This run uses the ASAP7 PDK with modified .lib files. The gates' delay, capacitance and power values were changed, so the results differ from those of the original ASAP7. The other PDK files (.lef, .gds, wire RC) are unchanged.

<file path="src/rtl/mem_arb_pkg.sv">
// Shared types and default widths for the IFU/EXU memory port arbiter.
package mem_arb_pkg;

  localparam int MEM_ARB_ADDR_W = 64;
  localparam int MEM_ARB_DATA_W = 64;

  // Bit positions inside the one-hot grant vector.
  localparam int GNT_IF = 0;
  localparam int GNT_LS = 1;

  typedef enum logic [1:0] {
    IDLE = 2'd0,
    REQ  = 2'd1,
    RESP = 2'd2
  } mem_arb_state_t;

  typedef enum logic {
    OWN_IF = 1'b0,
    OWN_LS = 1'b1
  } mem_arb_owner_t;

endpackage

</file>
<file path="src/rtl/mem_arb_pick.sv">
// Two-way combinational grant picker with one-hot output. MEM_ARB_RR_EN selects
// round-robin on contention; otherwise load/store always beats fetch.
module mem_arb_pick
  import mem_arb_pkg::*;
(
  input  logic       i_if_vld,
  input  logic       i_ls_vld,
`ifdef MEM_ARB_RR_EN
  input  logic       i_last_grant,
`endif
  output logic [1:0] o_grant
);

  always_comb begin
    o_grant = '0;
`ifdef MEM_ARB_RR_EN
    if (i_if_vld && i_ls_vld) begin
      if (i_last_grant == OWN_LS) o_grant[GNT_IF] = 1'b1;
      else                        o_grant[GNT_LS] = 1'b1;
    end else if (i_ls_vld) begin
      o_grant[GNT_LS] = 1'b1;
    end else if (i_if_vld) begin
      o_grant[GNT_IF] = 1'b1;
    end
`else
    if (i_ls_vld)      o_grant[GNT_LS] = 1'b1;
    else if (i_if_vld) o_grant[GNT_IF] = 1'b1;
`endif
  end

endmodule

</file>
<file path="src/rtl/mem_port_arb.sv">
// Shares one memory port between fetch and load/store, one transaction in flight;
// request at N+1 after handshake, response passes through combinationally. Optional MEM_ARB_RR_EN.
module mem_port_arb
  import mem_arb_pkg::*;
#(
  parameter int ADDR_W = MEM_ARB_ADDR_W,
  parameter int DATA_W = MEM_ARB_DATA_W
) (
  input  logic                clk,
  input  logic                rst_n,
  input  logic                if_req_valid,
  output logic                if_req_ready,
  input  logic [ADDR_W-1:0]   if_addr,
  output logic                if_rsp_valid,
  output logic [DATA_W-1:0]   if_rsp_data,
  input  logic                ls_req_valid,
  output logic                ls_req_ready,
  input  logic                ls_wr,
  input  logic [DATA_W/8-1:0] ls_bytes,
  input  logic [ADDR_W-1:0]   ls_addr,
  input  logic [DATA_W-1:0]   ls_wdata,
  output logic                ls_rsp_valid,
  output logic [DATA_W-1:0]   ls_rsp_rdata,
  output logic                mem_req_valid,
  input  logic                mem_req_ready,
  output logic                mem_wr,
  output logic [DATA_W/8-1:0] mem_bytes,
  output logic [ADDR_W-1:0]   mem_addr,
  output logic [DATA_W-1:0]   mem_wdata,
  input  logic                mem_rsp_valid,
  input  logic [DATA_W-1:0]   mem_rdata
);

  mem_arb_state_t      r_state;
  mem_arb_owner_t      r_owner;
  logic                r_req_vld;
  logic                r_wr;
  logic [DATA_W/8-1:0] r_bytes;
  logic [ADDR_W-1:0]   r_addr;
  logic [DATA_W-1:0]   r_wdata;
`ifdef MEM_ARB_RR_EN
  mem_arb_owner_t      r_last_grant;
`endif

  logic [1:0] w_grant;
  logic       w_idle;
  logic       w_if_hs;
  logic       w_ls_hs;
  logic       w_rsp;

  mem_arb_pick u_pick (
    .i_if_vld     (if_req_valid),
    .i_ls_vld     (ls_req_valid),
`ifdef MEM_ARB_RR_EN
    .i_last_grant (r_last_grant),
`endif
    .o_grant      (w_grant)
  );

  // Ready is gated by rst_n so nothing is accepted while reset is held.
  assign w_idle  = rst_n && (r_state == IDLE);
  assign w_if_hs = w_idle && w_grant[GNT_IF] && if_req_valid;
  assign w_ls_hs = w_idle && w_grant[GNT_LS] && ls_req_valid;
  assign w_rsp   = (r_state == RESP) && mem_rsp_valid;

  assign if_req_ready = w_idle && w_grant[GNT_IF];
  assign ls_req_ready = w_idle && w_grant[GNT_LS];

  assign if_rsp_valid = w_rsp && (r_owner == OWN_IF);
  assign ls_rsp_valid = w_rsp && (r_owner == OWN_LS);
  assign if_rsp_data  = if_rsp_valid ? mem_rdata : '0;
  assign ls_rsp_rdata = ls_rsp_valid ? mem_rdata : '0;

  assign mem_req_valid = r_req_vld;
  assign mem_wr        = r_wr;
  assign mem_bytes     = r_bytes;
  assign mem_addr      = r_addr;
  assign mem_wdata     = r_wdata;

  always_ff @(posedge clk or negedge rst_n) begin
    if (!rst_n) begin
      r_state   <= IDLE;
      r_owner   <= OWN_IF;
      r_req_vld <= 1'b0;
      r_wr      <= 1'b0;
      r_bytes   <= '0;
      r_addr    <= '0;
      r_wdata   <= '0;
`ifdef MEM_ARB_RR_EN
      r_last_grant <= OWN_IF;
`endif
    end else begin
      case (r_state)
        IDLE: begin
          if (w_ls_hs) begin
            r_state   <= REQ;
            r_req_vld <= 1'b1;
            r_owner   <= OWN_LS;
            r_wr      <= ls_wr;
            r_bytes   <= ls_bytes;
            r_addr    <= ls_addr;
            r_wdata   <= ls_wdata;
`ifdef MEM_ARB_RR_EN
            r_last_grant <= OWN_LS;
`endif
          end else if (w_if_hs) begin
            r_state   <= REQ;
            r_req_vld <= 1'b1;
            r_owner   <= OWN_IF;
            r_wr      <= 1'b0;
            r_bytes   <= '1;
            r_addr    <= if_addr;
            r_wdata   <= '0;
`ifdef MEM_ARB_RR_EN
            r_last_grant <= OWN_IF;
`endif
          end
        end
        REQ: begin
          if (mem_req_ready) begin
            r_state   <= RESP;
            r_req_vld <= 1'b0;
          end
        end
        RESP: begin
          if (mem_rsp_valid) r_state <= IDLE;
        end
        default: begin
          r_state   <= IDLE;
          r_req_vld <= 1'b0;
        end
      endcase
    end
  end

endmodule

</file>
<file path="config.mk">
export PLATFORM = asap7
export DESIGN_NAME = mem_port_arb
export DESIGN_NICKNAME = d
export VERILOG_FILES = /design/src/rtl/mem_arb_pkg.sv /design/src/rtl/mem_arb_pick.sv /design/src/rtl/mem_port_arb.sv
export SDC_FILE = /design/constraint.sdc
export NUM_CORES = 1
export LEC_CHECK = 0
export BUFFER_PORTS_ARGS = -buffer_cell BUFx2_ASAP7_75t_R
export CORE_AREA = 1 1 17.6 17.8
export CORNER = TC
export DETAILED_ROUTE_END_ITERATION = 16
export DIE_AREA = 0 0 18.6 18.8
export HOLD_SLACK_MARGIN = 3.0
export PLACE_DENSITY = 0.74
export SLEW_MARGIN = 15
export SYNTH_ARGS = -nofsm -noshare
export SYNTH_HDL_FRONTEND = slang
export SYNTH_HIERARCHICAL = 1
export SYNTH_MINIMUM_KEEP_SIZE = 0
export SYNTH_SLANG_ARGS = --single-unit
export TC_NLDM_LIB_FILES = /design/modified/asap7sc7p5t_AO_RVT_TT_nldm_211120.lib /design/modified/asap7sc7p5t_INVBUF_RVT_TT_nldm_220122.lib /design/modified/asap7sc7p5t_OA_RVT_TT_nldm_211120.lib /design/modified/asap7sc7p5t_SIMPLE_RVT_TT_nldm_211120.lib /design/modified/asap7sc7p5t_SEQ_RVT_TT_nldm_220123.lib
</file>
<file path="constraint.sdc">
# times in ps, capacitances in fF
create_clock -name clk -period 600 [get_ports clk]
set_input_delay 30 -clock clk [delete_from_list [all_inputs] [get_ports clk]]
set_output_delay 30 -clock clk [all_outputs]
set_load 3 [all_outputs]
</file>
<file path="asap7_excerpts/config.mk">
# From asap7/config.mk (excerpt)
# A value set with ?= is a default, which the design's own settings replace.
export DONT_USE_CELLS          = *x1p*_ASAP7* *xp*_ASAP7*
export DONT_USE_CELLS          += SDF* ICG*
export IO_PLACER_H             ?= M4
export IO_PLACER_V             ?= M5
export MIN_ROUTING_LAYER       ?= M2
export MIN_CLK_ROUTING_LAYER   ?= M4
export MAX_ROUTING_LAYER       ?= M7
</file>
<file path="asap7_excerpts/tech.lef">
# From asap7/lef/asap7_tech_1x_201209.lef (excerpt)
LAYER M1
  TYPE ROUTING ;
  DIRECTION VERTICAL ;
  PITCH 0.036 ;
  WIDTH 0.018 ;
END M1
LAYER M2
  TYPE ROUTING ;
  DIRECTION HORIZONTAL ;
  WIDTH 0.018 ;
  PITCH 0.045 0.036 ;
END M2
LAYER M3
  TYPE ROUTING ;
  DIRECTION VERTICAL ;
  PITCH 0.036 ;
  WIDTH 0.018 ;
END M3
LAYER M4
  TYPE ROUTING ;
  DIRECTION HORIZONTAL ;
  PITCH 0.048 ;
  WIDTH 0.024 ;
END M4
LAYER M5
  TYPE ROUTING ;
  DIRECTION VERTICAL ;
  PITCH 0.048 ;
  WIDTH 0.024 ;
END M5
LAYER M6
  TYPE ROUTING ;
  DIRECTION HORIZONTAL ;
  PITCH 0.064 ;
  WIDTH 0.032 ;
END M6
LAYER M7
  TYPE ROUTING ;
  DIRECTION VERTICAL ;
  PITCH 0.064 ;
  WIDTH 0.032 ;
  TYPE ROUTING ;
  DIRECTION VERTICAL ;
END M7
# From asap7/lef/asap7sc7p5t_28_R_1x_220121a.lef (excerpt)
SITE asap7sc7p5t
  CLASS CORE ;
  SIZE 0.054 BY 0.270 ;
END asap7sc7p5t
</file>
<file path="asap7_excerpts/setRC.tcl">
# From asap7/setRC.tcl (excerpt)
# kohm/um and fF/um, for estimates until the routed wires are extracted.
set_layer_rc -layer M2 -resistance 4.62311E-02 -capacitance 1.84542E-01
set_layer_rc -layer M3 -resistance 3.63251E-02 -capacitance 1.53955E-01
set_layer_rc -layer M4 -resistance 2.03083E-02 -capacitance 1.89434E-01
set_layer_rc -layer M5 -resistance 1.93005E-02 -capacitance 1.71593E-01
set_layer_rc -layer M6 -resistance 1.18619E-02 -capacitance 1.76146E-01
set_layer_rc -layer M7 -resistance 1.25311E-02 -capacitance 1.47030E-01
set_wire_rc -signal -resistance 3.23151E-02 -capacitance 1.73323E-01
set_wire_rc -clock -resistance 5.13971E-02 -capacitance 1.44549E-01
</file>
<file path="asap7_excerpts/modified/cells.lib">
/* modified .lib: these are not the original PDK's values */
/* An excerpt, not the whole library; the values are the modified ones that the flow read. It holds,
   for a selection of cell families, the type with the most instances after synthesis of the first
   run. Some cells of the worst setup path after synthesis of the first run are included. Delay
   tables are given for some arcs of that path, cut to the rows and columns near its slews and
   loads. Further tables are examples, with their first few index points only. All files have the
   units and conditions of the first. Other cells, attributes and tables are omitted. */
/* /design/modified/asap7sc7p5t_AO_RVT_TT_nldm_211120.lib (modified) */
library (asap7sc7p5t_AO_RVT_TT_nldm_211120) {
  delay_model : table_lookup;
  capacitive_load_unit (1,ff);
  leakage_power_unit : "1pW";
  time_unit : "1ps";
  voltage_unit : "1V";
  nom_voltage : 0.7;
  lu_table_template (delay_template_7x7_x1) {
    variable_1 : input_net_transition;
    variable_2 : total_output_net_capacitance;
  }
  cell (AO32x1_ASAP7_75t_R) {
    area : 0.11664;
    leakage_power () {
      value : 105.864;
    }
    pin (Y) {
      direction : output;
      function : "(A1 * A2 * A3) + (B1 * B2)";
      timing () {
        related_pin : "A1";
        timing_sense : positive_unate;
        timing_type : combinational;
        cell_rise (delay_template_7x7_x1) {
          index_1 ("5, 10, 20");
          index_2 ("0.72, 1.44");
          values ( \
            "17.8789, 20.8442", \
            "18.9238, 21.9324", \
            "21.4026, 24.4033" \
          );
        }
      }
    }
    pin (A1) {
      direction : input;
      capacitance : 0.572735;
    }
    pin (A2) {
      direction : input;
      capacitance : 0.475234;
    }
    pin (A3) {
      direction : input;
      capacitance : 0.530473;
    }
    pin (B1) {
      direction : input;
      capacitance : 0.505078;
    }
    pin (B2) {
      direction : input;
      capacitance : 0.457292;
    }
  }
}
/* /design/modified/asap7sc7p5t_INVBUF_RVT_TT_nldm_220122.lib (modified) */
library (asap7sc7p5t_INVBUF_RVT_TT_nldm_211120) {
  lu_table_template (delay_template_7x7_x1) {
    variable_1 : input_net_transition;
    variable_2 : total_output_net_capacitance;
  }
  cell (BUFx2_ASAP7_75t_R) {
    area : 0.0729;
    leakage_power () {
      value : 110.505;
    }
    pin (Y) {
      direction : output;
      function : "A";
      timing () {
        related_pin : "A";
        timing_sense : positive_unate;
        timing_type : combinational;
        cell_rise (delay_template_7x7_x1) {
          index_1 ("5, 10, 20, 40");
          index_2 ("5.76, 11.52");
          values ( \
            "19.3753, 27.8261", \
            "20.7181, 29.1185", \
            "23.0206, 31.4191", \
            "27.0997, 35.5341" \
          );
        }
      }
    }
    pin (A) {
      direction : input;
      capacitance : 0.566336;
    }
  }
  cell (INVx1_ASAP7_75t_R) {
    area : 0.04374;
    leakage_power () {
      value : 31.7185;
    }
    pin (Y) {
      direction : output;
      function : "!A";
      timing () {
        related_pin : "A";
        timing_sense : negative_unate;
        timing_type : combinational;
        cell_rise (delay_template_7x7_x1) {
          index_1 ("40, 80");
          index_2 ("2.88, 5.76");
          values ( \
            "25.9772, 36.7649", \
            "35.6414, 49.974" \
          );
        }
      }
    }
    pin (A) {
      direction : input;
      capacitance : 0.502142;
    }
  }
}
/* /design/modified/asap7sc7p5t_OA_RVT_TT_nldm_211120.lib (modified) */
library (asap7sc7p5t_OA_RVT_TT_nldm_211120) {
  lu_table_template (delay_template_7x7_x1) {
    variable_1 : input_net_transition;
    variable_2 : total_output_net_capacitance;
  }
  power_lut_template (power_template_7x7_x1) {
    variable_1 : input_transition_time;
    variable_2 : total_output_net_capacitance;
  }
  cell (OA22x2_ASAP7_75t_R) {
    area : 0.1458;
    leakage_power () {
      value : 143.125;
    }
    pin (Y) {
      direction : output;
      function : "(A1 * B1) + (A1 * B2) + (A2 * B1) + (A2 * B2)";
      timing () {
        related_pin : "A1";
        timing_sense : positive_unate;
        timing_type : combinational;
        cell_rise (delay_template_7x7_x1) {
          index_1 ("5, 10, 20");
          index_2 ("1.44, 2.88");
          values ( \
            "25.1658, 29.3928", \
            "26.8748, 31.0881", \
            "30.7297, 34.9322" \
          );
        }
      }
      internal_power () {
        related_pin : "B2";
        when : "(!A1 * A2 * !B1)";
        rise_power (power_template_7x7_x1) {
          index_1 ("5, 10, 20");
          index_2 ("1.44, 2.88, 5.76");
          values ( \
            "0.145476, 0.152555, 0.159851", \
            "0.142558, 0.14937, 0.156791", \
            "0.137994, 0.143025, 0.150292" \
          );
        }
      }
    }
    pin (A1) {
      direction : input;
      capacitance : 0.481567;
    }
    pin (A2) {
      direction : input;
      capacitance : 0.515559;
    }
    pin (B1) {
      direction : input;
      capacitance : 0.440134;
    }
    pin (B2) {
      direction : input;
      capacitance : 0.4881;
    }
  }
}
/* /design/modified/asap7sc7p5t_SIMPLE_RVT_TT_nldm_211120.lib (modified) */
library (asap7sc7p5t_SIMPLE_RVT_TT_nldm_211120) {
  lu_table_template (delay_template_7x7_x1) {
    variable_1 : input_net_transition;
    variable_2 : total_output_net_capacitance;
  }
  power_lut_template (power_template_7x7_x1) {
    variable_1 : input_transition_time;
    variable_2 : total_output_net_capacitance;
  }
  cell (AND2x2_ASAP7_75t_R) {
    area : 0.08748;
    leakage_power () {
      value : 130.314;
    }
    pin (Y) {
      direction : output;
      function : "(A * B)";
      timing () {
        related_pin : "B";
        timing_sense : positive_unate;
        timing_type : combinational;
        cell_rise (delay_template_7x7_x1) {
          index_1 ("10, 20, 40");
          index_2 ("2.88, 5.76");
          values ( \
            "23.908, 29.9904", \
            "26.8388, 32.9393", \
            "31.8663, 38.037" \
          );
        }
      }
      internal_power () {
        related_pin : "B";
        rise_power (power_template_7x7_x1) {
          index_1 ("5, 10");
          index_2 ("1.44, 2.88, 5.76");
          values ( \
            "0.18035, 0.188515, 0.196875", \
            "0.176866, 0.184942, 0.193494" \
          );
        }
      }
    }
    pin (A) {
      direction : input;
      capacitance : 0.555825;
    }
    pin (B) {
      direction : input;
      capacitance : 0.60527;
    }
  }
  cell (AND4x1_ASAP7_75t_R) {
    area : 0.10206;
    pin (Y) {
      direction : output;
      function : "(A * B * C * D)";
      timing () {
        related_pin : "B";
        timing_sense : positive_unate;
        timing_type : combinational;
        cell_rise (delay_template_7x7_x1) {
          index_1 ("10, 20, 40");
          index_2 ("0.72, 1.44, 2.88");
          values ( \
            "28.1925, 32.2228, 38.9952", \
            "30.3085, 34.3292, 41.0918", \
            "34.5663, 38.6343, 45.2866" \
          );
        }
      }
    }
    pin (A) {
      direction : input;
      capacitance : 0.683813;
    }
    pin (B) {
      direction : input;
      capacitance : 0.635399;
    }
    pin (C) {
      direction : input;
      capacitance : 0.6317;
    }
    pin (D) {
      direction : input;
      capacitance : 0.652946;
    }
  }
  cell (NAND2x1_ASAP7_75t_R) {
    area : 0.08748;
    leakage_power () {
      value : 84.849;
    }
    pin (Y) {
      direction : output;
      function : "(!A) + (!B)";
      timing () {
        related_pin : "A";
        timing_sense : negative_unate;
        timing_type : combinational;
        cell_rise (delay_template_7x7_x1) {
          index_1 ("5, 10");
          index_2 ("0.72, 1.44");
          values ( \
            "6.84889, 8.80526", \
            "7.98105, 10.0016" \
          );
        }
      }
    }
    pin (A) {
      direction : input;
      capacitance : 1.00008;
    }
    pin (B) {
      direction : input;
      capacitance : 1.00023;
    }
  }
  cell (NOR2x1_ASAP7_75t_R) {
    area : 0.08748;
    leakage_power () {
      value : 39.3901;
    }
    pin (Y) {
      direction : output;
      function : "(!A * !B)";
      timing () {
        related_pin : "A";
        timing_sense : negative_unate;
        timing_type : combinational;
        cell_rise (delay_template_7x7_x1) {
          index_1 ("5, 10, 20");
          index_2 ("0.72, 1.44");
          values ( \
            "11.1104, 14.469", \
            "12.9104, 16.2955", \
            "15.7682, 19.535" \
          );
        }
      }
    }
    pin (A) {
      direction : input;
      capacitance : 1.02139;
    }
    pin (B) {
      direction : input;
      capacitance : 1.03752;
    }
  }
  cell (OR3x1_ASAP7_75t_R) {
    area : 0.08748;
    leakage_power () {
      value : 54.3326;
    }
    pin (Y) {
      direction : output;
      function : "(A) + (B) + (C)";
      timing () {
        related_pin : "A";
        timing_sense : positive_unate;
        timing_type : combinational;
        cell_rise (delay_template_7x7_x1) {
          index_1 ("5, 10");
          index_2 ("0.72, 1.44, 2.88");
          values ( \
            "11.9742, 14.7285, 19.9626", \
            "13.4824, 16.2314, 21.4738" \
          );
        }
      }
    }
    pin (A) {
      direction : input;
      capacitance : 0.644745;
    }
    pin (B) {
      direction : input;
      capacitance : 0.602838;
    }
    pin (C) {
      direction : input;
      capacitance : 0.603149;
    }
  }
  cell (TIEHIx1_ASAP7_75t_R) {
    area : 0.04374;
    leakage_power () {
      value : 0.605015;
    }
    pin (H) {
      direction : output;
      function : "1";
    }
  }
}
/* /design/modified/asap7sc7p5t_SEQ_RVT_TT_nldm_220123.lib (modified) */
library (asap7sc7p5t_SEQ_RVT_TT_nldm_220123) {
  lu_table_template (delay_template_7x7) {
    variable_1 : input_net_transition;
    variable_2 : total_output_net_capacitance;
  }
  power_lut_template (passive_power_template_7x1) {
    variable_1 : input_transition_time;
  }
  cell (DFFASRHQNx1_ASAP7_75t_R) {
    area : 0.37908;
    leakage_power () {
      value : 150.049;
    }
    pin (QN) {
      direction : output;
      function : "IQN";
      timing () {
        related_pin : "CLK";
        timing_sense : non_unate;
        timing_type : rising_edge;
        cell_fall (delay_template_7x7) {
          index_1 ("5, 10");
          index_2 ("2.88, 5.76");
          values ( \
            "57.1337, 68.5485", \
            "58.6036, 70.0183" \
          );
        }
      }
    }
    pin (CLK) {
      direction : input;
      capacitance : 0.481415;
      internal_power () {
        when : "(!D * !RESETN * !SETN * !QN)";
        rise_power (passive_power_template_7x1) {
          index_1 ("5, 10");
          values ( \
            "0.213611, 0.211286" \
          );
        }
      }
    }
    pin (D) {
      direction : input;
      capacitance : 0.584146;
    }
    pin (RESETN) {
      direction : input;
      capacitance : 0.769382;
    }
    pin (SETN) {
      direction : input;
      capacitance : 1.12263;
    }
    ff (IQN,IQNN) {
      clear : "!SETN";
      clocked_on : "CLK";
      next_state : "!D";
      preset : "!RESETN";
    }
  }
}
</file>
(results with the modified .lib)
The excerpt's cells in the synthesized netlist of the first run
{"cell_type": "INVx1", "count": 142, "area_um2": 6.211}
{"cell_type": "DFFASRHQNx1", "count": 141, "area_um2": 53.450}
{"cell_type": "AND2x2", "count": 128, "area_um2": 11.197}
{"cell_type": "AO32x1", "count": 66, "area_um2": 7.698}
{"cell_type": "OA22x2", "count": 63, "area_um2": 9.185}
{"cell_type": "NOR2x1", "count": 63, "area_um2": 5.511}
{"cell_type": "BUFx2", "count": 46, "area_um2": 3.353}
{"cell_type": "OR3x1", "count": 10, "area_um2": 0.875}
{"cell_type": "AND4x1", "count": 4, "area_um2": 0.408}
{"cell_type": "NAND2x1", "count": 3, "area_um2": 0.262}
{"cell_type": "TIEHIx1", "count": 1, "area_um2": 0.044}
{"cell_type": "other types (13)", "count": 102, "area_um2": 10.002}
{"cell_type": "total", "count": 769, "area_um2": 108.198}

Cell delays on the worst setup path before layout of the first run
Ideal clock, no wire load.
{"block": "synth_launch", "path_type": "reg-to-output", "launch_clock_arrival_ps": 0.0}
{"cell_type": "DFFASRHQNx1", "arc": "CLK -> QN", "edges": "rise -> fall", "in_slew_ps": 0.0, "fanout": 6, "load_cap_fF": 4.88, "cell_delay_ps": 63.6}
{"cell_type": "INVx1", "arc": "A -> Y", "edges": "fall -> rise", "in_slew_ps": 43.2, "fanout": 5, "load_cap_fF": 3.56, "cell_delay_ps": 29.4}
{"cell_type": "AND4x1", "arc": "B -> Y", "edges": "rise -> rise", "in_slew_ps": 36.8, "fanout": 2, "load_cap_fF": 1.13, "cell_delay_ps": 36.2}
{"cell_type": "BUFx2", "arc": "A -> Y", "edges": "rise -> rise", "in_slew_ps": 18.1, "fanout": 10, "load_cap_fF": 5.86, "cell_delay_ps": 22.7}
{"cell_type": "BUFx2", "arc": "A -> Y", "edges": "rise -> rise", "in_slew_ps": 21.4, "fanout": 10, "load_cap_fF": 8.44, "cell_delay_ps": 27.2}
{"cell_type": "AND2x2", "arc": "B -> Y", "edges": "rise -> rise", "in_slew_ps": 29.6, "fanout": 1, "load_cap_fF": 3.00, "cell_delay_ps": 29.5}
{"block": "synth_path_end", "arrival_ps": 208.6, "required_time_ps": 570.0, "path_slack_ps": 361.4}

(results with the modified .lib)
==> results of run 1 <==
per-stage QoR:
step / hold WS (ps) / cells / power [mW] / setup slack [ps]
3_5_place_dp: 31.50 / 1513 / 0.8537 / 286.5
3_3_place_gp: 30.99 / 1513 / 0.8489 / 290.2
4_1_cts: 4.005 / 1756 / 1.154 / 248.7
5_1_grt: 3.246 / 1761 / 1.196 / 230.7
6_report: 4.516 / 1761 / 1.160 / 239.4
2_1_floorplan: 12.01 / 909 / 0.6568 / 361.4
registers in the layout, indices dropped and copies added, names as in the netlist:
register       cells
mem_req_valid      1
mem_wr             1
mem_wdata         64
mem_bytes          8
r_owner            1
r_state            2
mem_addr          64
area by class of cell:
| type | count | area (um^2) | area share [%] |
|---|---|---|---|
| tie | 141 | 6.167 | 3.531 |
| timing repair buffer | 765 | 57.18 | 32.74 |
| tap | 122 | 3.558 | 2.037 |
| multi-input combinational | 418 | 42.84 | 24.53 |
| sequential | 141 | 53.45 | 30.60 |
| clock inverter | 14 | 1.823 | 1.043 |
| clock buffer | 17 | 3.368 | 1.928 |
| inverter | 143 | 6.269 | 3.590 |
worst max-delay path, cell delays in order (launching register included):
cell	delay, ps
DFFASRHQNx1	70
INVx1	33
AND4x1	35
BUFx3	46
AND2x2	40
BUFx2	17
per-layer routing:
| layer | share of wire, % | GRT usage (%) | up-vias |
|---|---|---|---|
| M5 | 8.3 | 5.338 | 2 |
| M4 | 20 | 8.541 | 312 |
| M7 | 0 | 0 | - |
| M1 | - | - | 4106 |
| M3 | 43 | 23.98 | 1254 |
| M2 | 29 | 26.54 | 5622 |
| M6 | 0 | 0 | 2 |
worst min-delay path by stage:
stage,startpoint,to,slack (ps),cells past startpoint
6_report,ls_addr[6],mem_addr[6]$_DFFE_PN0P_,5,3
5_1_grt,ls_addr[6],mem_addr[6]$_DFFE_PN0P_,3,3
4_1_cts,ls_addr[6],mem_addr[6]$_DFFE_PN0P_,4,3
3_5_place_dp,rst_n,mem_wdata[33]$_DFFE_PN0P_,32,1
3_3_place_gp,rst_n,mem_wdata[32]$_DFFE_PN0P_,31,1
2_1_floorplan,rst_n,mem_addr[0]$_DFFE_PN0P_,12,0
power breakdown:
| part | switching [mW] | internal [mW] |
|---|---|---|
| clock | 0.125 | 0.146 |
| sequential | 0.0462 | 0.306 |
| combinational | 0.274 | 0.262 |
cells in the final DEF (no fill, tap or decap), types with 2 or more instances in the layout:
cell type / n
AND2x2: 128
AND4x1: 4
AO21x1: 63
AO32x1: 66
AOI21x1: 2
BUFx10: 16
BUFx2: 752
BUFx24: 2
BUFx3: 7
BUFx6f: 2
CKINVDCx6p67: 2
DFFASRHQNx1: 141
INVx1: 143
INVx3: 2
INVx4: 3
INVx5: 2
INVx6: 4
NAND2x1: 3
NOR2x1: 63
OA21x2: 8
OA22x2: 63
OAI21x1: 3
OR3x1: 10
TIEHIx1: 141
cell families (layout without fill, tap and decap cells):
logic type | count (synthesis) | in the layout | share of synthesized area, %
buffers and inverters | 209 | 939 | 10.97
flip-flops | 141 | 141 | 49.40
AND/OR/NAND/NOR | 213 | 213 | 17.60
other | 1 | 141 | 0.04043
AO/OA/AOI/OAI | 205 | 205 | 21.99
==> flow_summary.yaml, run 1 <==
placed_design:
  numPortBuffers: 540
  gp_congestion: 0.5987
  hpwlAfterDp_um: 2796
  placed_area_um2: 152.5
sta:
  setup_tns_ps: 0
  finalClockSkew_ps: 3.772
  setup-violations-final: 0
  max_freq_mhz: 2773
  hold_viol_final: 0
  slew_violations: 0
  tightest_slew_ps: 246.1
  period_share_pct: 60.11
  relSlewSlack_pct: 23.08
  fin_crit_ps: 360.6
  rsz0062_at_grt: "no"
global_routing:
  grt_max_degree: 138
  globalRouteOverflowTotal: 0
  grt_use_total_pct: 12.91
  grt_pass1_vias: 10773
  grt_pass1_wl_um: 5749
cells_and_area:
  fin_nets: 1898
  final_util_pct: 64.18
  synthToLayoutAreaGrowth_pct: 61.42
  fillers: 1343
  final_area_um2: 174.7
  diodes: 0
  drive_gt1_share_pct: 60.95
logic_synthesis:
  ys_seq_area_share_pct: 49.40
  synth_seq_cells: 141
  syn_area_um2: 108.2
  yosysMostFrequentCell: "INVx1"
  ys_warn_count: 33
  synthArstFlopShare_pct: 100.0
  synth_cell_type_count: 24
  syn_inst: 769
  synth.top_cell.area_share_pct: 49.40
  synth_commonest_cells: "INVx1 (142), DFFASRHQNx1 (141), AND2x2 (128), AO32x1 (66)"
  synth_area_per_cell_um2: 0.1407
  ys_top_cells_by_area: "DFFASRHQNx1 (49%), AND2x2 (10%), OA22x2 (8.5%)"
  synth_top_cell_by_area: "DFFASRHQNx1"
  synth_top_flop_cell: "DFFASRHQNx1"
floorplanning:
  fp.dieW_um: 18.60
  coreArea_um2: 272.2
  ioPinCount: 541
  die_y_um: 18.80
  rows: 61
  initial_core_util_pct: 39.76
  fp.dieArea_um2: 349.7
worst_setup_path:
  r2r_slack_ps: 251
  reg2reg_depth: 5
  cp.required_ps: 570
  r2r-start: "r_state[0]$_DFFE_PN0P_"
  cp-start-kind: "flop"
  endpoint: "ls_rsp_rdata[39]"
  crit_start: "r_state[1]$_DFFE_PN0P_"
  crit_fanout: 65
  end_kind: "primary output"
  timing.rr.end: "mem_addr[37]$_DFFE_PN0P_"
  worstPathArrival_ps: 331
  path_class: "reg2out"
cts:
  clk_path_buf_depth: 2
  cts_tree: "done"
  htree_num_levels: 4
  cts_inserted_buffers: 17
  postCtsSetupBuffers: 0
  clock_latency_ps: 59
  clockRootBuffer: "BUFx4"
  cts_resized: 0
  clkSlewWorstSetupHoldPaths_ps: 14
  hold_buffers: 212
  clkSinkCount: 141
outcome:
  status: "complete, no violations"
run:
  cap_violations: 0
drt:
  antenna_left: 0
  wl_m2_um: 1140
  vias: 11298
  first_iter_violations: 402
  routedWlPerCell_um: 2.214
  m4WireLength_um: 768
  viasPerCell: 6.416
  post-route-drc-count: 0
  drt_wl_total_um: 3898
  dr.pass1.iters: 4
  route.m3.wl_um: 1664
worst_hold_path:
  hp-class: "in2reg"
power_and_ir_drop:
  power_density_nw_per_um2: 6644
  vdd_drop_max_mv: 3.328
  power.leakage_nw: 108.0
Power figures use the tool's default switching activity.
==> run 2: changes to the inputs <==
--- a/config.mk
+++ b/config.mk
@@ -6,12 +6,11 @@
 export NUM_CORES = 1
 export LEC_CHECK = 0
 export BUFFER_PORTS_ARGS = -buffer_cell BUFx2_ASAP7_75t_R
-export CORE_AREA = 1 1 17.6 17.8
+export CORE_UTILIZATION = 41
 export CORNER = TC
 export DETAILED_ROUTE_END_ITERATION = 16
-export DIE_AREA = 0 0 18.6 18.8
 export HOLD_SLACK_MARGIN = 3.0
-export PLACE_DENSITY = 0.74
+export PLACE_DENSITY = 0.79
 export SLEW_MARGIN = 15
 export SYNTH_ARGS = -nofsm -noshare
 export SYNTH_HDL_FRONTEND = slang
==> constraint.sdc (replaced) <==
# times in ps, capacitances in fF
create_clock -name clk -period 300 [get_ports clk]
set_input_delay 15 -clock clk [delete_from_list [all_inputs] [get_ports clk]]
set_output_delay 15 -clock clk [all_outputs]
set_load 3 [all_outputs]
(results with the modified .lib)
==> flow_summary.yaml, run 2 (same netlist as run 1, synthesis figures left out) <==
placed_design:
  numPortBuffers: 540
  hpwlAfterDp_um: 2838
  gp_congestion: 0.5866
  pre_cts_slack_ps: 47.67
  placed_area_um2: 153.6
run:
  cap_violations: 0
global_routing:
  grt_use_total_pct: 15.08
  grt_max_degree: 132
  grt_pass1_wl_um: 6438
  globalRouteOverflowTotal: 0
  grt_pass1_vias: 11621
cells_and_area:
  fin_nets: 2119
  fillers: 1064
  mostFrequentLayoutCell: "BUFx2"
  drive_gt1_share_pct: 65.61
  diodes: 0
  multi_input_area_um2: 42.84
  regArea_um2: 53.45
  layout_common_cells: "BUFx2 (967), INVx1 (143), DFFASRHQNx1 (141), TIEHIx1 (141), AND2x2 (128)"
  synthToLayoutAreaGrowth_pct: 76.41
  final_area_um2: 190.9
worst_setup_path:
  worstPathArrival_ps: 280
  cp-start-kind: "flop"
  reg2reg_depth: 6
  path_class: "reg2out"
  crit_fanout: 65
  r2r-start: "r_state[1]$_DFFE_PN0P_"
  cp.required_ps: 285
  r2r_slack_ps: 12
  timing.rr.end: "mem_wdata[53]$_DFFE_PN0P_"
  end_kind: "primary output"
sta:
  finalClockSkew_ps: 5.951
  hold_viol_final: 0
  slew_violations: 48
  setup-violations-final: 0
  fin_crit_ps: 295.1
  holdWs_ps: 4.377
  period_share_pct: 98.36
  setup_ws_ps: 4.927
  tightest_slew_ps: 355.1
  max_freq_mhz: 3389
  relSlewSlack_pct: -10.96
floorplanning:
  fp.dieW_um: 18.24
  coreArea_um2: 258.1
  fp.dieArea_um2: 332.8
  die_y_um: 18.24
  initial_core_util_pct: 41.93
  ioPinCount: 541
  rows: 59
drt:
  vias: 12900
  viasPerCell: 6.518
  antenna_left: 0
  first_iter_violations: 301
  dr.pass1.iters: 4
  post-route-drc-count: 0
  routedWlPerCell_um: 2.323
  drt_wl_total_um: 4597
outcome:
  violations: "slew limit"
  status: "complete, but fails checks"
cts:
  clkSinkCount: 141
  clk_path_buf_depth: 2
  cts_tree: "done"
  clkSlewWorstSetupHoldPaths_ps: 11
  clock_latency_ps: 62
  clockRootBuffer: "BUFx4"
  cts_inserted_buffers: 17
  htree_num_levels: 4
power_and_ir_drop:
  vdd_drop_max_mv: 6.701
  power_density_nw_per_um2: 13690
  power.leakage_nw: 121.0
worst_hold_path:
  hp-class: "in2async"
-- run 2: per-stage QoR --
| stage | utilization (%) | total power, mW | setup TNS (ps) | std cells |
|---|---|---|---|---|
| after floorplan | - | 1.313 | 0 | 909 |
| after CTS | 70.64 | 2.475 | 0 | 1862 |
| final | 73.96 | 2.613 | 0 | 1979 |
| after detailed placement | 59.51 | 1.712 | 0 | 1517 |
| after global placement | 59.51 | 1.699 | 0 | 1517 |
| after global routing | 73.96 | 2.675 | -0.1135 | 1979 |
-- run 2: worst max-delay path by stage --
| stage | endpoint | start | depth (start not counted) |
|---|---|---|---|
| detailed placement | mem_wdata[61]$_DFFE_PN0P_ | r_state[1]$_DFFE_PN0P_ | 4 |
| finish | ls_rsp_rdata[43] | r_state[1]$_DFFE_PN0P_ | 5 |
| global placement | mem_wdata[60]$_DFFE_PN0P_ | r_state[1]$_DFFE_PN0P_ | 4 |
| floorplan | if_rsp_data[54] | r_state[1]$_DFFE_PN0P_ | 5 |
| CTS | if_rsp_data[41] | r_state[1]$_DFFE_PN0P_ | 5 |
| global route | ls_rsp_rdata[41] | r_state[1]$_DFFE_PN0P_ | 5 |
-- run 2: report_power, final --
| part | switching [mW] | internal (mW) | total [mW] |
|---|---|---|---|
| Clock | 0.270 | 0.298 | 0.568 |
| Sequential | 0.0995 | 0.614 | 0.713 |
| Combinational | 0.632 | 0.700 | 1.33 |
| Total | 1.00 | 1.61 | 2.61 |
-- run 2: worst max-delay path, cell delays in order (launching register included) --
cell and delay [ps]:
DFFASRHQNx1 60, INVx2 20, AND4x1 35, BUFx6f 25, AND2x2 34, BUFx2 17
-- run 2: cell type report --
type | count | area share [%]
timing repair buffer | 986 | 38.14
sequential | 141 | 28.00
multi-input combinational | 418 | 22.44
inverter | 143 | 3.292
tie | 141 | 3.231
tap | 118 | 1.803
clock buffer | 17 | 1.765
clock inverter | 15 | 1.322
-- run 2: metal layers --
metal / global-route usage, % / vias to the layer above / wire (um)
M7: 0 / - / 0
M6: 0 / 0 / 3
M5: 6.711 / 2 / 327
M4: 9.727 / 372 / 841
M3: 28.74 / 1611 / 2176
M2: 29.62 / 6366 / 1248
M1: - / 4549 / -
-- run 2: repair_timing --
item                       in CTS  in global routing
resized for setup               1                  0
setup endpoints to repair     128                129
hold buffers                  313                115
setup buffers                   0                  2
hold endpoints to repair      150                 46
==> run 3: changes to the inputs <==
--- a/config.mk
+++ b/config.mk
@@ -8,6 +8,7 @@
 export BUFFER_PORTS_ARGS = -buffer_cell BUFx2_ASAP7_75t_R
 export CORE_UTILIZATION = 41
 export CORNER = TC
+export CTS_BUF_LIST = BUFx4_ASAP7_75t_R BUFx8_ASAP7_75t_R BUFx16f_ASAP7_75t_R
 export DETAILED_ROUTE_END_ITERATION = 16
 export HOLD_SLACK_MARGIN = 3.0
 export PLACE_DENSITY = 0.79
(results with the modified .lib)
==> flow_summary.yaml, run 3 (same netlist as run 1, synthesis figures left out) <==
floorplanning:
  rows: 59
  coreArea_um2: 258.1
  die_y_um: 18.24
  initial_core_util_pct: 41.93
  fp.dieW_um: 18.24
  ioPinCount: 541
  fp.dieArea_um2: 332.8
cells_and_area:
  regArea_um2: 53.45
  fin_nets: 2383
  synthToLayoutAreaGrowth_pct: 97.75
  layout_common_cells: "BUFx2 (1227), INVx1 (143), DFFASRHQNx1 (141), TIEHIx1 (141), AND2x2 (99)"
  drive_gt1_share_pct: 69.93
  fillers: 811
  mostFrequentLayoutCell: "BUFx2"
  diodes: 0
  finish.cell_count_without_fillers: 2243
  multi_input_area_um2: 44.54
global_routing:
  globalRouteOverflowTotal: 0
  grt_pass1_wl_um: 6484
  grt_max_degree: 132
  grt_pass1_vias: 11636
  grt_use_total_pct: 15.14
drt:
  drt_wl_total_um: 5861
  first_iter_violations: 488
  routedWlPerCell_um: 2.613
  antenna_left: 0
  vias: 15112
  post-route-drc-count: 0
  dr.pass1.iters: 4
  viasPerCell: 6.737
worst_setup_path:
  crit_path_top_delay_cell: "AND5x1"
  path_class: "reg2reg"
  cp-start-kind: "flop"
  cp_cell_sequence: "BUFx3, BUFx3, AND5x1, BUFx10, AO21x1, OA22x2, BUFx2, BUFx2"
  cp.required_ps: 359
  slowest_delay_ps: 66
  crit_fanout: 46
  worstPathArrival_ps: 359
  end_kind: "flop"
placed_design:
  hpwlAfterDp_um: 2838
  numPortBuffers: 540
  gp_congestion: 0.5866
  pre_cts_slack_ps: 47.67
  dp_cells: 1517
sta:
  period_share_pct: 100.0
  hold_viol_final: 24
  fin_crit_ps: 300.1
  holdWs_ps: -5.846
  setup_tns_ps: -0.1383
  slew_violations: 0
  tightest_slew_ps: 288.0
  relSlewSlack_pct: 9.993
  setup_ws_ps: -0.1383
  rsz0062_at_grt: "yes"
  setup-violations-final: 1
  finalClockSkew_ps: 8.564
  max_freq_mhz: 3332
cts:
  clk_path_buf_depth: 2
  clkSinkCount: 141
  clockRootBuffer: "BUFx4"
  clock_latency_ps: 80
  clkSlewWorstSetupHoldPaths_ps: 11
  cts_tree: "done"
  cts_inserted_buffers: 17
  htree_num_levels: 4
power_and_ir_drop:
  finalPower_mw: 3.060
  vdd_drop_max_mv: 8.422
  power_density_nw_per_um2: 14300
  power.leakage_nw: 142.6
outcome:
  violations: "hold timing, setup timing"
  status: "complete, but fails checks"
run:
  cap_violations: 0
worst_hold_path:
  hp-class: "in2reg"
==> run 3: cell types whose count changed in the layout (fill, tap and decap cells not counted), moves of 16 or more <==
cell,delta
AND2x2,-29
AND2x4,+29
BUFx10,-16
BUFx16f,+16
BUFx2,+260
==> run 3: repair_timing <==
action | in CTS | in global routing
pin swaps | 0 | 17
hold buffers | 313 | 375
setup endpoints to repair | 129 | 74
hold endpoints to repair | 279 | 140
resized for setup | 1 | 37
cloned | 0 | 1
setup buffers | 2 | 3
==> run 3: layer usage <==
| layer | share of wire, % | vias up | global-route usage [%] | wire [um] |
|---|---|---|---|---|
| M1 | - | 5077 | - | - |
| M2 | 25 | 7292 | 29.92 | 1452 |
| M3 | 49 | 2271 | 28.85 | 2850 |
| M4 | 19 | 458 | 9.254 | 1128 |
| M5 | 7.1 | 10 | 7.116 | 419 |
| M6 | 0.051 | 4 | 0 | 3 |
| M7 | 0.10 | - | 0 | 6 |
==> run 3: worst max-delay path, delay by kind of cell, from the launching register on <==
family / cells / cell delay (ps)
buf+inv: 5 / 94
compound gates: 2 / 49
simple gates: 1 / 66
flops: 1 / 53
==> run 3: cell type report <==
| type | count | area share, % |
|---|---|---|
| clock buffers | 17 | 2.446 |
| clock inverters | 15 | 1.179 |
| inverters | 143 | 2.937 |
| multi-input cells | 418 | 20.82 |
| flip-flops and latches | 141 | 24.98 |
| well taps | 118 | 1.608 |
| tie cells | 141 | 2.882 |
| repair buffers | 1250 | 43.15 |
==> run 3: where the power goes <==
part / leakage [nW] / switching [mW] / internal, mW
Clock: 8.06 / 0.308 / 0.463
Sequential: 12.8 / 0.118 / 0.614
Combinational: 122 / 0.723 / 0.833
Total: 143 / 1.15 / 1.91
==> run 3: path summary, 6_finish.rpt <==
check / from / slack [ps] / cells after the start / endpoint
max: r_state[1]$_DFFE_PN0P_ / -0.1 / 8 / mem_addr[58]$_DFFE_PN0P_
min: if_addr[9] / -6 / 4 / mem_addr[9]$_DFFE_PN0P_
max reg2reg: r_state[1]$_DFFE_PN0P_ / -0.1 / 8 / mem_addr[58]$_DFFE_PN0P_
min reg2reg: mem_req_valid$_DFFE_PN0P_ / 52 / 1 / mem_req_valid$_DFFE_PN0P_
max in group asynchronous: rst_n / 190 / 5 / mem_bytes[1]$_DFFE_PN0P_
min in group asynchronous: rst_n / -4 / 5 / mem_wdata[26]$_DFFE_PN0P_
==> run 3: through the flow <==
step                cell area (um^2)  utilization (%)
floorplan                      114.3                -
global placement               153.6            59.51
detailed placement             153.6            59.51
CTS                            184.4            71.44
global route                   214.0            82.91
finish                         214.0            82.91
